==> config.mk <==
export PLATFORM = asap7
export DESIGN_NAME = match_ctrl_flat
export DESIGN_NICKNAME = d
export VERILOG_FILES = /design/src/rtl/match_ctrl_if.sv /design/src/rtl/match_ctrl.sv /design/src/flat_wrapper.sv
export SDC_FILE = /design/constraint.sdc
export NUM_CORES = 1
export LEC_CHECK = 0
export BUFFER_PORTS_ARGS = -buffer_cell BUFx2_ASAP7_75t_R
export CAP_MARGIN = 20
export CORE_ASPECT_RATIO = 1.1
export CORE_MARGIN = 1
export CORE_UTILIZATION = 50
export CORNER = BC
export DETAILED_ROUTE_END_ITERATION = 6
export PLACE_DENSITY = 0.72
export SLEW_MARGIN = 0
export SYNTH_ARGS = -nofsm -noshare
export SYNTH_HDL_FRONTEND = slang
export SYNTH_SLANG_ARGS = --single-unit
==> constraint.sdc <==
# times in ps, capacitances in fF
create_clock -name clk -period 275 [get_ports clk]
set_clock_uncertainty 20 [all_clocks]
set_input_delay 41.25 -clock clk [delete_from_list [all_inputs] [get_ports clk]]
set_output_delay 41.25 -clock clk [all_outputs]
set_load 5 [all_outputs]
==> src/rtl/match_ctrl_if.sv <==
// Signal bundle between the match controller and the game datapath:
// button/collision events in, state, scores and ball control out.
interface match_ctrl_if;
    logic       start;
    logic       frame_tick;
    logic       miss_left;
    logic       miss_right;
    logic [2:0] state;
    logic [3:0] score_left;
    logic [3:0] score_right;
    logic       score_pulse_left;
    logic       score_pulse_right;
    logic       ball_enable;
    logic       ball_reset;
    logic       serve_dir;
    logic       game_over;
    logic       winner;

    modport master (
        output start, frame_tick, miss_left, miss_right,
        input  state, score_left, score_right, score_pulse_left, score_pulse_right,
               ball_enable, ball_reset, serve_dir, game_over, winner
    );

    modport slave (
        input  start, frame_tick, miss_left, miss_right,
        output state, score_left, score_right, score_pulse_left, score_pulse_right,
               ball_enable, ball_reset, serve_dir, game_over, winner
    );
endinterface

==> src/rtl/match_ctrl.sv <==
// Pong match sequencer: IDLE -> SERVE -> PLAY -> POINT/OVER, with frame-timed
// serve and point pauses, score keeping and fully registered outputs.
module match_ctrl #(
    parameter int WIN_SCORE    = 9,
    parameter int SERVE_FRAMES = 60,
    parameter int POINT_FRAMES = 90
) (
    input  logic         clk,
    input  logic         reset,
    match_ctrl_if.slave  bus
);

    typedef enum logic [2:0] {
        IDLE  = 3'd0,
        SERVE = 3'd1,
        PLAY  = 3'd2,
        POINT = 3'd3,
        OVER  = 3'd4
    } state_t;

    localparam logic [3:0] WIN_PTS    = 4'(WIN_SCORE);
    localparam logic [7:0] SERVE_LOAD = 8'(SERVE_FRAMES);
    localparam logic [7:0] POINT_LOAD = 8'(POINT_FRAMES);

    state_t     state_q, state_d;
    logic [7:0] cnt_q, cnt_d;
    logic [3:0] score_l_q, score_l_d;
    logic [3:0] score_r_q, score_r_d;
    logic       pulse_l_q, pulse_l_d;
    logic       pulse_r_q, pulse_r_d;
    logic       serve_dir_q, serve_dir_d;
    logic       winner_q, winner_d;
    logic       ball_enable_q, ball_reset_q, game_over_q;
    logic       start_q;
    logic       start_evt;

    assign start_evt = bus.start & ~start_q;

    // NOTE: every signal written here gets a default first, so no path leaves it
    // unassigned and no latch is inferred.
    always_comb begin
        state_d     = state_q;
        cnt_d       = cnt_q;
        score_l_d   = score_l_q;
        score_r_d   = score_r_q;
        pulse_l_d   = 1'b0;
        pulse_r_d   = 1'b0;
        serve_dir_d = serve_dir_q;
        winner_d    = winner_q;

        case (state_q)
            IDLE: begin
                if (start_evt) begin
                    state_d   = SERVE;
                    score_l_d = '0;
                    score_r_d = '0;
                    cnt_d     = SERVE_LOAD;
                end
            end
            SERVE: begin
                if (bus.frame_tick) begin
                    cnt_d = cnt_q - 8'd1;
                    if (cnt_q == 8'd1) state_d = PLAY;
                end
            end
            PLAY: begin
                if (bus.miss_left && bus.miss_right) begin
                    // Both paddles missed in one clock: replay the point.
                    state_d = POINT;
                    cnt_d   = POINT_LOAD;
                end else if (bus.miss_right) begin
                    score_l_d   = score_l_q + 4'd1;
                    pulse_l_d   = 1'b1;
                    serve_dir_d = 1'b0;
                    if (score_l_q + 4'd1 == WIN_PTS) begin
                        state_d  = OVER;
                        winner_d = 1'b0;
                    end else begin
                        state_d = POINT;
                        cnt_d   = POINT_LOAD;
                    end
                end else if (bus.miss_left) begin
                    score_r_d   = score_r_q + 4'd1;
                    pulse_r_d   = 1'b1;
                    serve_dir_d = 1'b1;
                    if (score_r_q + 4'd1 == WIN_PTS) begin
                        state_d  = OVER;
                        winner_d = 1'b1;
                    end else begin
                        state_d = POINT;
                        cnt_d   = POINT_LOAD;
                    end
                end
            end
            POINT: begin
                if (bus.frame_tick) begin
                    cnt_d = cnt_q - 8'd1;
                    if (cnt_q == 8'd1) begin
                        state_d = SERVE;
                        cnt_d   = SERVE_LOAD;
                    end
                end
            end
            OVER: begin
                if (start_evt) begin
                    state_d     = SERVE;
                    score_l_d   = '0;
                    score_r_d   = '0;
                    serve_dir_d = 1'b0;
                    cnt_d       = SERVE_LOAD;
                end
            end
            default: state_d = IDLE;
        endcase
    end

    // NOTE: state registers use non-blocking assignments so every flop samples
    // the pre-edge values regardless of statement order.
    always_ff @(posedge clk) begin
        if (reset) begin
            state_q       <= IDLE;
            cnt_q         <= '0;
            score_l_q     <= '0;
            score_r_q     <= '0;
            pulse_l_q     <= 1'b0;
            pulse_r_q     <= 1'b0;
            serve_dir_q   <= 1'b0;
            winner_q      <= 1'b0;
            ball_enable_q <= 1'b0;
            ball_reset_q  <= 1'b0;
            game_over_q   <= 1'b0;
            start_q       <= 1'b1;
        end else begin
            state_q       <= state_d;
            cnt_q         <= cnt_d;
            score_l_q     <= score_l_d;
            score_r_q     <= score_r_d;
            pulse_l_q     <= pulse_l_d;
            pulse_r_q     <= pulse_r_d;
            serve_dir_q   <= serve_dir_d;
            winner_q      <= winner_d;
            // Decodes come from the next state so they line up with the state output.
            ball_enable_q <= (state_d == PLAY);
            ball_reset_q  <= (state_d == SERVE);
            game_over_q   <= (state_d == OVER);
            start_q       <= bus.start;
        end
    end

    assign bus.state             = state_q;
    assign bus.score_left        = score_l_q;
    assign bus.score_right       = score_r_q;
    assign bus.score_pulse_left  = pulse_l_q;
    assign bus.score_pulse_right = pulse_r_q;
    assign bus.ball_enable       = ball_enable_q;
    assign bus.ball_reset        = ball_reset_q;
    assign bus.serve_dir         = serve_dir_q;
    assign bus.game_over         = game_over_q;
    assign bus.winner            = winner_q;

endmodule
==> src/flat_wrapper.sv <==
// flat-port wrapper written by rule: the top's interface ports become plain ports
module match_ctrl_flat 
#(
    parameter int WIN_SCORE    = 9,
    parameter int SERVE_FRAMES = 60,
    parameter int POINT_FRAMES = 90
)
  (clk, reset, bus_start, bus_frame_tick, bus_miss_left, bus_miss_right, bus_state, bus_score_left, bus_score_right, bus_score_pulse_left, bus_score_pulse_right, bus_ball_enable, bus_ball_reset, bus_serve_dir, bus_game_over, bus_winner);
  match_ctrl_if bus_i ();
  input  logic clk;
  input  logic reset;
  input wire logic [$bits(bus_i.start)-1:0] bus_start;
  input wire logic [$bits(bus_i.frame_tick)-1:0] bus_frame_tick;
  input wire logic [$bits(bus_i.miss_left)-1:0] bus_miss_left;
  input wire logic [$bits(bus_i.miss_right)-1:0] bus_miss_right;
  output wire logic [$bits(bus_i.state)-1:0] bus_state;
  output wire logic [$bits(bus_i.score_left)-1:0] bus_score_left;
  output wire logic [$bits(bus_i.score_right)-1:0] bus_score_right;
  output wire logic [$bits(bus_i.score_pulse_left)-1:0] bus_score_pulse_left;
  output wire logic [$bits(bus_i.score_pulse_right)-1:0] bus_score_pulse_right;
  output wire logic [$bits(bus_i.ball_enable)-1:0] bus_ball_enable;
  output wire logic [$bits(bus_i.ball_reset)-1:0] bus_ball_reset;
  output wire logic [$bits(bus_i.serve_dir)-1:0] bus_serve_dir;
  output wire logic [$bits(bus_i.game_over)-1:0] bus_game_over;
  output wire logic [$bits(bus_i.winner)-1:0] bus_winner;
  assign bus_i.start = bus_start;
  assign bus_i.frame_tick = bus_frame_tick;
  assign bus_i.miss_left = bus_miss_left;
  assign bus_i.miss_right = bus_miss_right;
  assign bus_state = bus_i.state;
  assign bus_score_left = bus_i.score_left;
  assign bus_score_right = bus_i.score_right;
  assign bus_score_pulse_left = bus_i.score_pulse_left;
  assign bus_score_pulse_right = bus_i.score_pulse_right;
  assign bus_ball_enable = bus_i.ball_enable;
  assign bus_ball_reset = bus_i.ball_reset;
  assign bus_serve_dir = bus_i.serve_dir;
  assign bus_game_over = bus_i.game_over;
  assign bus_winner = bus_i.winner;
  match_ctrl #(.WIN_SCORE(WIN_SCORE), .SERVE_FRAMES(SERVE_FRAMES), .POINT_FRAMES(POINT_FRAMES)) u_core (.clk(clk), .reset(reset), .bus(bus_i));
endmodule
# == Word level (Yosys, flattened, before mapping) ==
# Index checks and enable logic that the tools add are counted.
# classes
add_sub_neg,3
n_eq_ne,23
mux,40
bitwise_logic,4
n_reduce_logical,15
# ops
cell,count
$mux W8,9
$pmux W8 S4,1
$mux W3,10
$mux W4,6
$pmux W4 S2,2
$ne A2 B2 Y1 const B,6
$ne A4 B3 Y1 const B,3
$pmux W3 S4,1
$mux W1,10
$reduce_and A5 Y1,2
$eq A3 B2 Y1 const B,3
$add A4 B1 Y4 const B,2
$eq A4 B4 Y1 const B,2
$eq A8 B1 Y1 const B,1
$reduce_and A4 Y1,2
$reduce_bool A2 Y1,4
$sub A8 B1 Y8 const B,1
$reduce_and A7 Y1,1
$eq A3 B1 Y1 const B,2
$eq A3 B3 Y1 const B,2
$ne A2 B1 Y1 const B,3
$reduce_bool A4 Y1,1
$reduce_or A4 Y1,1
$logic_not A3 Y1,1
other kinds (7),9
# totals
reg_bits,27
inputBits,6

# == Depth between registers and ports, before layout ==
# Gate-level depths: netlist (run 1).
# logic_depth
depth_word,8
mapped_depth,9
ltp_nobuf,6

# == Worst setup path before layout (run 1) ==
# Ideal clock, no wire load.
# synth_timing
path_type,flip-flop to flip-flop
startpoint,reg u_core.cnt_q[2]
endpoint,reg u_core.ball_enable_q (netlist: u_core.bus.ball_enable)
setup_ps,15.0
t_arrival_ps,182.7
t_required_ps,240.0
path_slack_ps,57.2
stages_incl_launch_ff,7
path_buffers,0
period_less_slack_ps,217.8
cell_sequence,DFFHQNx1 -> AND4x1 -> AND5x1 -> XNOR2x2 -> OA22x2 -> NOR2x2 -> AND2x2
# synth_between
elab_chain_len,5
elab_cells_between_ends,7
# synth_lines
item,line,rtl
from (decl),match_ctrl.sv:26,"logic [7:0] cnt_q, cnt_d;"
from (signal assigned),match_ctrl.sv:135,cnt_q <= cnt_d;
$eq A8 B1 Y1 (*),"match_ctrl.sv:63, match_ctrl.sv:98",
$mux W3 (on tied branches),"match_ctrl.sv:63, match_ctrl.sv:98",
$mux W3 (on tied branches),"match_ctrl.sv:61, match_ctrl.sv:96",
$pmux W3 S4 (*),match_ctrl.sv:51,case (state_q)
$eq A3 B2 Y1 (*),match_ctrl.sv:143,ball_enable_q <= (state_d == PLAY);
to (signal assigned),match_ctrl.sv:143,
to (decl),match_ctrl.sv:33,"logic ball_enable_q, ball_reset_q, game_over_q;"
# Every way passes the cells marked *; elsewhere a longest branch is shown, timed or not.
# A chain may end at the register's enable or synchronous reset.

# == Final worst setup path (run 1) ==
# layout_timing
startpoint,reg u_core.state_q[0] (netlist: u_core.bus.state[0])
endpoint,reg u_core.score_r_q[3] (netlist: u_core.bus.score_right[3])
# layout_between
elab_chain_len,4
elab_cells_between_ends,11
# layout_lines
item,line,rtl
from (decl),match_ctrl.sv:25,"state_t state_q, state_d;"
from (signal assigned),match_ctrl.sv:134,state_q <= state_d;
$eq A3 B3 Y1 or $logic_not A3 Y1 (tied branches),match_ctrl.sv:51,
$reduce_or A2 Y1 (no source line),-,
$ne A2 B1 Y1 (no source line) or $reduce_bool A2 Y1 (tied branches),-,
$reduce_and A5 Y1 (no source line),-,
to (signal assigned),match_ctrl.sv:137,score_r_q <= score_r_d;
to (decl),match_ctrl.sv:28,"logic [3:0] score_r_q, score_r_d;"
# Several ways; a longest one is shown, not always the timed one.

==> metrics.txt, run 1 <==
number of global-route vias before repair=1536; CTS tree=built; data arrival time of the worst path=241 ps; portion of total power attributed to the clock network=26.6%; Tcrit/Tclk final=82.9%; cell count after synthesis=180; Post CTS Setup Buffer Count=0; Max Used Layer=M5; die outline height=8.97 um; number of nets in the synthesized netlist=186; synthesized area=22.1 sq um; Slew Limit Fails=0; combinational fraction of design power=14.9%; switching power share of the total=27.6%; flop-to-flop setup slack=47 ps; cell chosen for the clock root=BUFx2_ASAP7_75t_R; share of post-route cells with drive strength above 1=35.2%; routability-driven placement congestion ratio=0.493; violation count after the first detailed-route iteration=21; H-tree depth=1; Max Root-Sink Buffers=2; leftover overflow at the end of global routing=0; die width=8.34 um; run status=finished, final reports clean; Avg Cell Area, Syn=0.123 sq um; Overall Global Routing Usage=6.96%; M3 WL=200 um; worst slew pin tran=71.2 ps; Max Cap Viol=0; total routed wire length on the M2 layer=147 um; Ports=24; final count of negative-setup-slack endpoints=0; Seq cells post-synth=26; HPWL reported at the end of detailed placement=304 um; Power Total=0.256 mW; synthesis warning total=1; Rows=25; DR vias/cell=6.23; M4 wire length=27 um; dpl cell area=24.0 sq um; maximum VDD drop=2.15 mV; most frequent standard cell in the layout excluding fill and tap cells=BUFx2_ASAP7_75t_R; latest clock arrival within the worst-skew pair=38 ps; Worst Hold Class=input pin to flop; Cell Pwr Density=10500 nW/um^2; filler instances=257; commonest non-fill, non-tap cells in the layout=27 x BUFx2_ASAP7_75t_R, 26 x DFFHQNx1_ASAP7_75t_R, 22 x INVx1_ASAP7_75t_R, 14 x AO21x1_ASAP7_75t_R; maximum frequency from static timing analysis=4390 MHz; final design instance area without fill=24.4 sq um; routed len/inst=1.58 um; DRC viols=0; clk sinks=26; count of vias placed by the detailed router=1533; final layout net count=203; Pleak=15.4 nW; maximum number of pins on one net before global-route repair=18; initial core utilization=52.3%; CP Capture Type=flop; first-pass GRT wire length=661 um; crit-path max FO=8; final hold violation count=0; power share of the sequential group=58.6%; Reg clk slew, reported paths=33 ps; relative slew slack=77.7%; total die area=74.8 sq um; cell-internal power=0.185 mW; required time reported for the critical path endpoint=288 ps; Detail Route Antenna Nets=0; unrepaired setup endpoints after global routing=no; total negative slack for setup checks=0 ps; detailed-routing iteration count for the pre-antenna-repair pass=2; Final Routed Wirelength=389 um; area growth from synthesis to final layout=10.4%; switching component of the power=0.0708 mW; number of distinct library cells after synthesis=36; number of buffer cells added on primary ports=23; total inserted antenna cells=0; core box area=42.3 sq um; post-layout minimum cycle time=228 ps; sequential-to-total area share from yosys stat=34.3%; Setup CP Type=flop to flop; Critical Path Source Type=flop; CTS buffer count=3
[timing repair]
item	in CTS	in global routing
hold buffers	1	0
hold endpoints to repair	1	0
resized for setup	0	0
[layout make-up]
class | count | area (sq um) | area share, %
clock buffers | 4 | 0.335 | 1.37
inverters | 26 | 1.33 | 5.44
multi-input cells | 116 | 11.9 | 49.0
flip-flops and latches | 26 | 7.58 | 31.1
well taps | 50 | 1.46 | 5.98
repair buffers | 24 | 1.75 | 7.17
[per-stage QoR]
| stage | instances | worst slack [ps] | utilization (%) | hold WS (ps) |
|---|---|---|---|---|
| final | 246 | 47.0 | 57.7 | 1.62 |
| after global routing | 246 | 42.5 | 57.7 | 0.183 |
| after CTS | 246 | 47.7 | 57.7 | 1.27 |
| after detailed placement | 241 | 44.7 | 56.7 | 20.5 |
| after global placement | 241 | 44.9 | 56.7 | 20.4 |
| after floorplan | 180 | 57.2 | - | 19.0 |
[cells by family after synthesis]
group                  count (synthesis)  share of synthesized area [%]
AO/OA/AOI/OAI                         51                           25.8
buffers and inverters                 38                           11.7
XOR/XNOR                               2                           1.52
AND/OR/NAND/NOR                       63                           26.7
flip-flops                            26                           34.3
[per-layer routing]
| metal | vias to the layer above | GRT usage [%] |
|---|---|---|
| M4 | 15 | 2.09 |
| M3 | 63 | 15.2 |
| M2 | 816 | 13.6 |
| M5 | 0 | 2.72 |
| M7 | - | 0 |
| M6 | 0 | 0 |
| M1 | 639 | - |
[power by group through the flow]
stage | sequential (mW) | clock [mW] | combinational (mW)
2_1_floorplan | 0.154 | 0 | 0.0364
3_3_place_gp | 0.155 | 0 | 0.0373
3_5_place_dp | 0.155 | 0 | 0.0378
4_1_cts | 0.150 | 0.0687 | 0.0382
5_1_grt | 0.150 | 0.0724 | 0.0396
6_report | 0.150 | 0.0680 | 0.0381
[synth_stat cells]
cell	n	area share [%]
OAI21x1_ASAP7_75t_R	5	2.6
OR3x4_ASAP7_75t_R	1	0.59
XNOR2x2_ASAP7_75t_R	1	0.73
OA211x2_ASAP7_75t_R	2	1.1
AND2x4_ASAP7_75t_R	1	0.66
NOR2x1_ASAP7_75t_R	10	4.0
INVx1_ASAP7_75t_R	22	4.4
BUFx4f_ASAP7_75t_R	1	0.53
OR4x2_ASAP7_75t_R	1	0.53
INVx2_ASAP7_75t_R	1	0.26
AND4x1_ASAP7_75t_R	6	2.8
AND3x1_ASAP7_75t_R	11	4.4
INVx4_ASAP7_75t_R	1	0.40
OA22x2_ASAP7_75t_R	2	1.3
XNOR2x1_ASAP7_75t_R	1	0.79
AO32x1_ASAP7_75t_R	2	1.1
AND3x2_ASAP7_75t_R	1	0.46
BUFx3_ASAP7_75t_R	3	1.2
AOI21x1_ASAP7_75t_R	9	4.7
OR3x2_ASAP7_75t_R	1	0.46
AO221x1_ASAP7_75t_R	2	1.3
NOR2x2_ASAP7_75t_R	1	0.66
BUFx2_ASAP7_75t_R	4	1.3
NAND2x1_ASAP7_75t_R	8	3.2
INVx3_ASAP7_75t_R	1	0.33
AND5x1_ASAP7_75t_R	3	1.6
BUFx6f_ASAP7_75t_R	4	2.6
AO21x1_ASAP7_75t_R	14	5.5
AOI22x1_ASAP7_75t_R	1	0.66
INVx8_ASAP7_75t_R	1	0.66
OA21x2_ASAP7_75t_R	11	5.1
OR2x2_ASAP7_75t_R	5	2.0
DFFHQNx1_ASAP7_75t_R	26	34
OR3x1_ASAP7_75t_R	4	1.6
AND2x2_ASAP7_75t_R	10	4.0
AOI211x1_ASAP7_75t_R	3	2.4
[final timing paths]
check / from / to / cells past startpoint
max: u_core.bus.state[0] / u_core.bus.score_right[3] / 6
min: bus_miss_right / u_core.bus.game_over / 3
max reg2reg: u_core.bus.state[0] / u_core.bus.score_right[3] / 6
min reg2reg: u_core.bus.serve_dir / u_core.bus.serve_dir / 1
[registers in the layout (all words and copies together) (netlist names)]
register and flops:
u_core.bus.serve_dir 1, u_core.bus.score_pulse_left 1, u_core.bus.state 2, u_core.bus.score_left 4, u_core.start_q 1, u_core.bus.winner 1, u_core.bus.score_pulse_right 1, u_core.bus.ball_enable 1
u_core.bus.score_right 4, u_core.bus.game_over 1, u_core.cnt_q 8, u_core.bus.ball_reset 1
[critical path: stages, from the launching register on]
cell and delay, ps:
DFFHQNx1_ASAP7_75t_R 70, INVx8_ASAP7_75t_R 10, OR3x2_ASAP7_75t_R 29, OR2x2_ASAP7_75t_R 28
OR4x2_ASAP7_75t_R 37, XNOR2x1_ASAP7_75t_R 11, AND2x4_ASAP7_75t_R 15
Note: power is estimated with default switching activity, not from simulation.
==> inputs of run 2 (changes only) <==
==> constraint.sdc (replaced) <==
# times in ps, capacitances in fF
create_clock -name clk -period 230 [get_ports clk]
set_clock_uncertainty 20 [all_clocks]
set_input_delay 34.5 -clock clk [delete_from_list [all_inputs] [get_ports clk]]
set_output_delay 34.5 -clock clk [all_outputs]
set_load 5 [all_outputs]
==> run 2 against run 1 <==
Effect of this change:
- register-to-register slack lost 35 ps
- sequential power grew 19%
- global-route usage grew 0.20 points
- wire length grew 2.8%
- largest power group unchanged
- clock-buffer cell count is the same
- core utilization grew 3.3 points
- clock power grew 18%
- flip-flop and latch count is the same
- first-iteration DRC count grew 19%
- highest routed layer unchanged
- maximum frequency grew 4.6%
- critical endpoint is now u_core.bus.score_left[2]
==> metrics.txt, run 2 (synthesis gave the netlist of run 1 again) <==
Rows=25; maximum VDD drop=2.50 mV; total die area=74.8 sq um; maximum frequency from static timing analysis=4590 MHz; die outline height=8.97 um; worst slew pin tran=69.0 ps; H-tree depth=1; run status=finished, final reports clean; CP Capture Type=flop; number of buffer cells added on primary ports=23; top register by number of flip-flops=u_core.cnt_q; post-placement cell count=256; delay of the slowest critical-path stage=61 ps; core box area=42.3 sq um; Final Routed Wirelength=400 um; M3 WL=210 um; Critical Path Source Type=flop; crit-path max FO=8; share of post-route cells with drive strength above 1=40.1%; maximum number of pins on one net before global-route repair=18; Max Root-Sink Buffers=2; Slew Limit Fails=0; FF-to-FF path depth=5; hold path cells=3; Layout Cells excl Fill=262; HPWL reported at the end of detailed placement=321 um; Max Cap Viol=0; worst hold margin=1.36 ps; Power Total=0.311 mW; area growth from synthesis to final layout=16.6%; routability-driven placement congestion ratio=0.488; leftover overflow at the end of global routing=0; routed len/inst=1.53 um; DRC viols=0; Pleak=17.3 nW; Tcrit/Tclk final=94.8%; dpl cell area=25.3 sq um; final count of negative-setup-slack endpoints=0; Reg clk slew, reported paths=33 ps; total routed wire length on the M2 layer=145 um; die width=8.34 um; DR vias/cell=6.23; latest clock arrival within the worst-skew pair=38 ps; final design instance area without fill=25.8 sq um; number of global-route vias before repair=1603; unrepaired setup endpoints after global routing=no; Max Used Layer=M5; Setup CP Type=flop to flop; flip-flop count of the largest register, all copies and words added=8; post-cts repair resize count=0; cell chosen for the clock root=BUFx2_ASAP7_75t_R; final layout net count=219; Overall Global Routing Usage=7.17%; most frequent standard cell in the layout excluding fill and tap cells=BUFx2_ASAP7_75t_R; flop-to-flop setup slack=12 ps; Detail Route Antenna Nets=0; Critical Path Slowest Stage Cell=DFFHQNx1_ASAP7_75t_R; detailed-routing iteration count for the pre-antenna-repair pass=2; first-pass GRT wire length=684 um; Worst Hold Class=input pin to flop; Ports=24; Post CTS Setup Buffer Count=0; CTS tree=built; required time reported for the critical path endpoint=239 ps; clk sinks=26; critical-path cell list=BUFx3, AND3x1, AO21x1, AND5x1, OA21x2; commonest non-fill, non-tap cells in the layout=28 x BUFx2_ASAP7_75t_R, 26 x DFFHQNx1_ASAP7_75t_R, 22 x INVx1_ASAP7_75t_R, 15 x BUFx3_ASAP7_75t_R, 14 x AO21x1_ASAP7_75t_R; hold-fix buffers at CTS=2; initial core utilization=52.3%; CTS buffer count=3; relative slew slack=78.4%; final hold violation count=0; filler instances=235; violation count after the first detailed-route iteration=25; total negative slack for setup checks=0 ps; total inserted antenna cells=0; post-layout minimum cycle time=218 ps; Cell Pwr Density=12100 nW/um^2; data arrival time of the worst path=227 ps; M4 wire length=32 um; count of vias placed by the detailed router=1633
==> run 2: routing by layer <==
| layer | track usage [%] | vias to the layer above |
|---|---|---|
| M7 | 0 | - |
| M6 | 0 | 0 |
| M5 | 2.24 | 0 |
| M4 | 2.26 | 14 |
| M3 | 15.8 | 73 |
| M2 | 14.3 | 875 |
| M1 | - | 671 |
==> run 2: through the flow <==
step                util [%]  setup WS (ps)
floorplan                  -           12.2
global placement        59.8           15.0
detailed placement      59.8           12.9
CTS                     61.0           13.5
global route            61.0           8.90
finish                  61.0           11.9
==> run 2: area by class of cell <==
cell class,count,area [sq um],share of cell area (%)
Tap cell,50,1.46,5.66
Multi-Input combinational cell,116,11.9,46.3
Timing Repair Buffer,40,3.13,12.2
Inverter,26,1.33,5.15
Sequential cell,26,7.58,29.4
Clock buffer,4,0.335,1.30
==> run 2: worst paths after layout <==
| kind | from | end |
|---|---|---|
| worst max-delay path | u_core.bus.state[0] | u_core.bus.score_left[2] |
| worst min-delay path | bus_start | u_core.start_q |
| worst max register to register | u_core.bus.state[0] | u_core.bus.score_left[2] |
| worst min register to register | u_core.bus.serve_dir | u_core.bus.serve_dir |
==> run 2: critical path, delay by kind of cell (launching register included) <==
| kind | cells | cell delay (ps) |
|---|---|---|
| simple gates | 2 | 69 |
| compound gates | 2 | 36 |
| buf+inv | 1 | 23 |
| flops | 1 | 61 |
==> run 2: report_power, final <==
group	internal [mW]	leakage (nW)	switching [mW]	total, mW
registers	0.174	4.25	0.00302	0.178
clock network	0.0284	0.217	0.0517	0.0801
logic	0.0238	12.8	0.0299	0.0537
total	0.227	17.3	0.0846	0.311
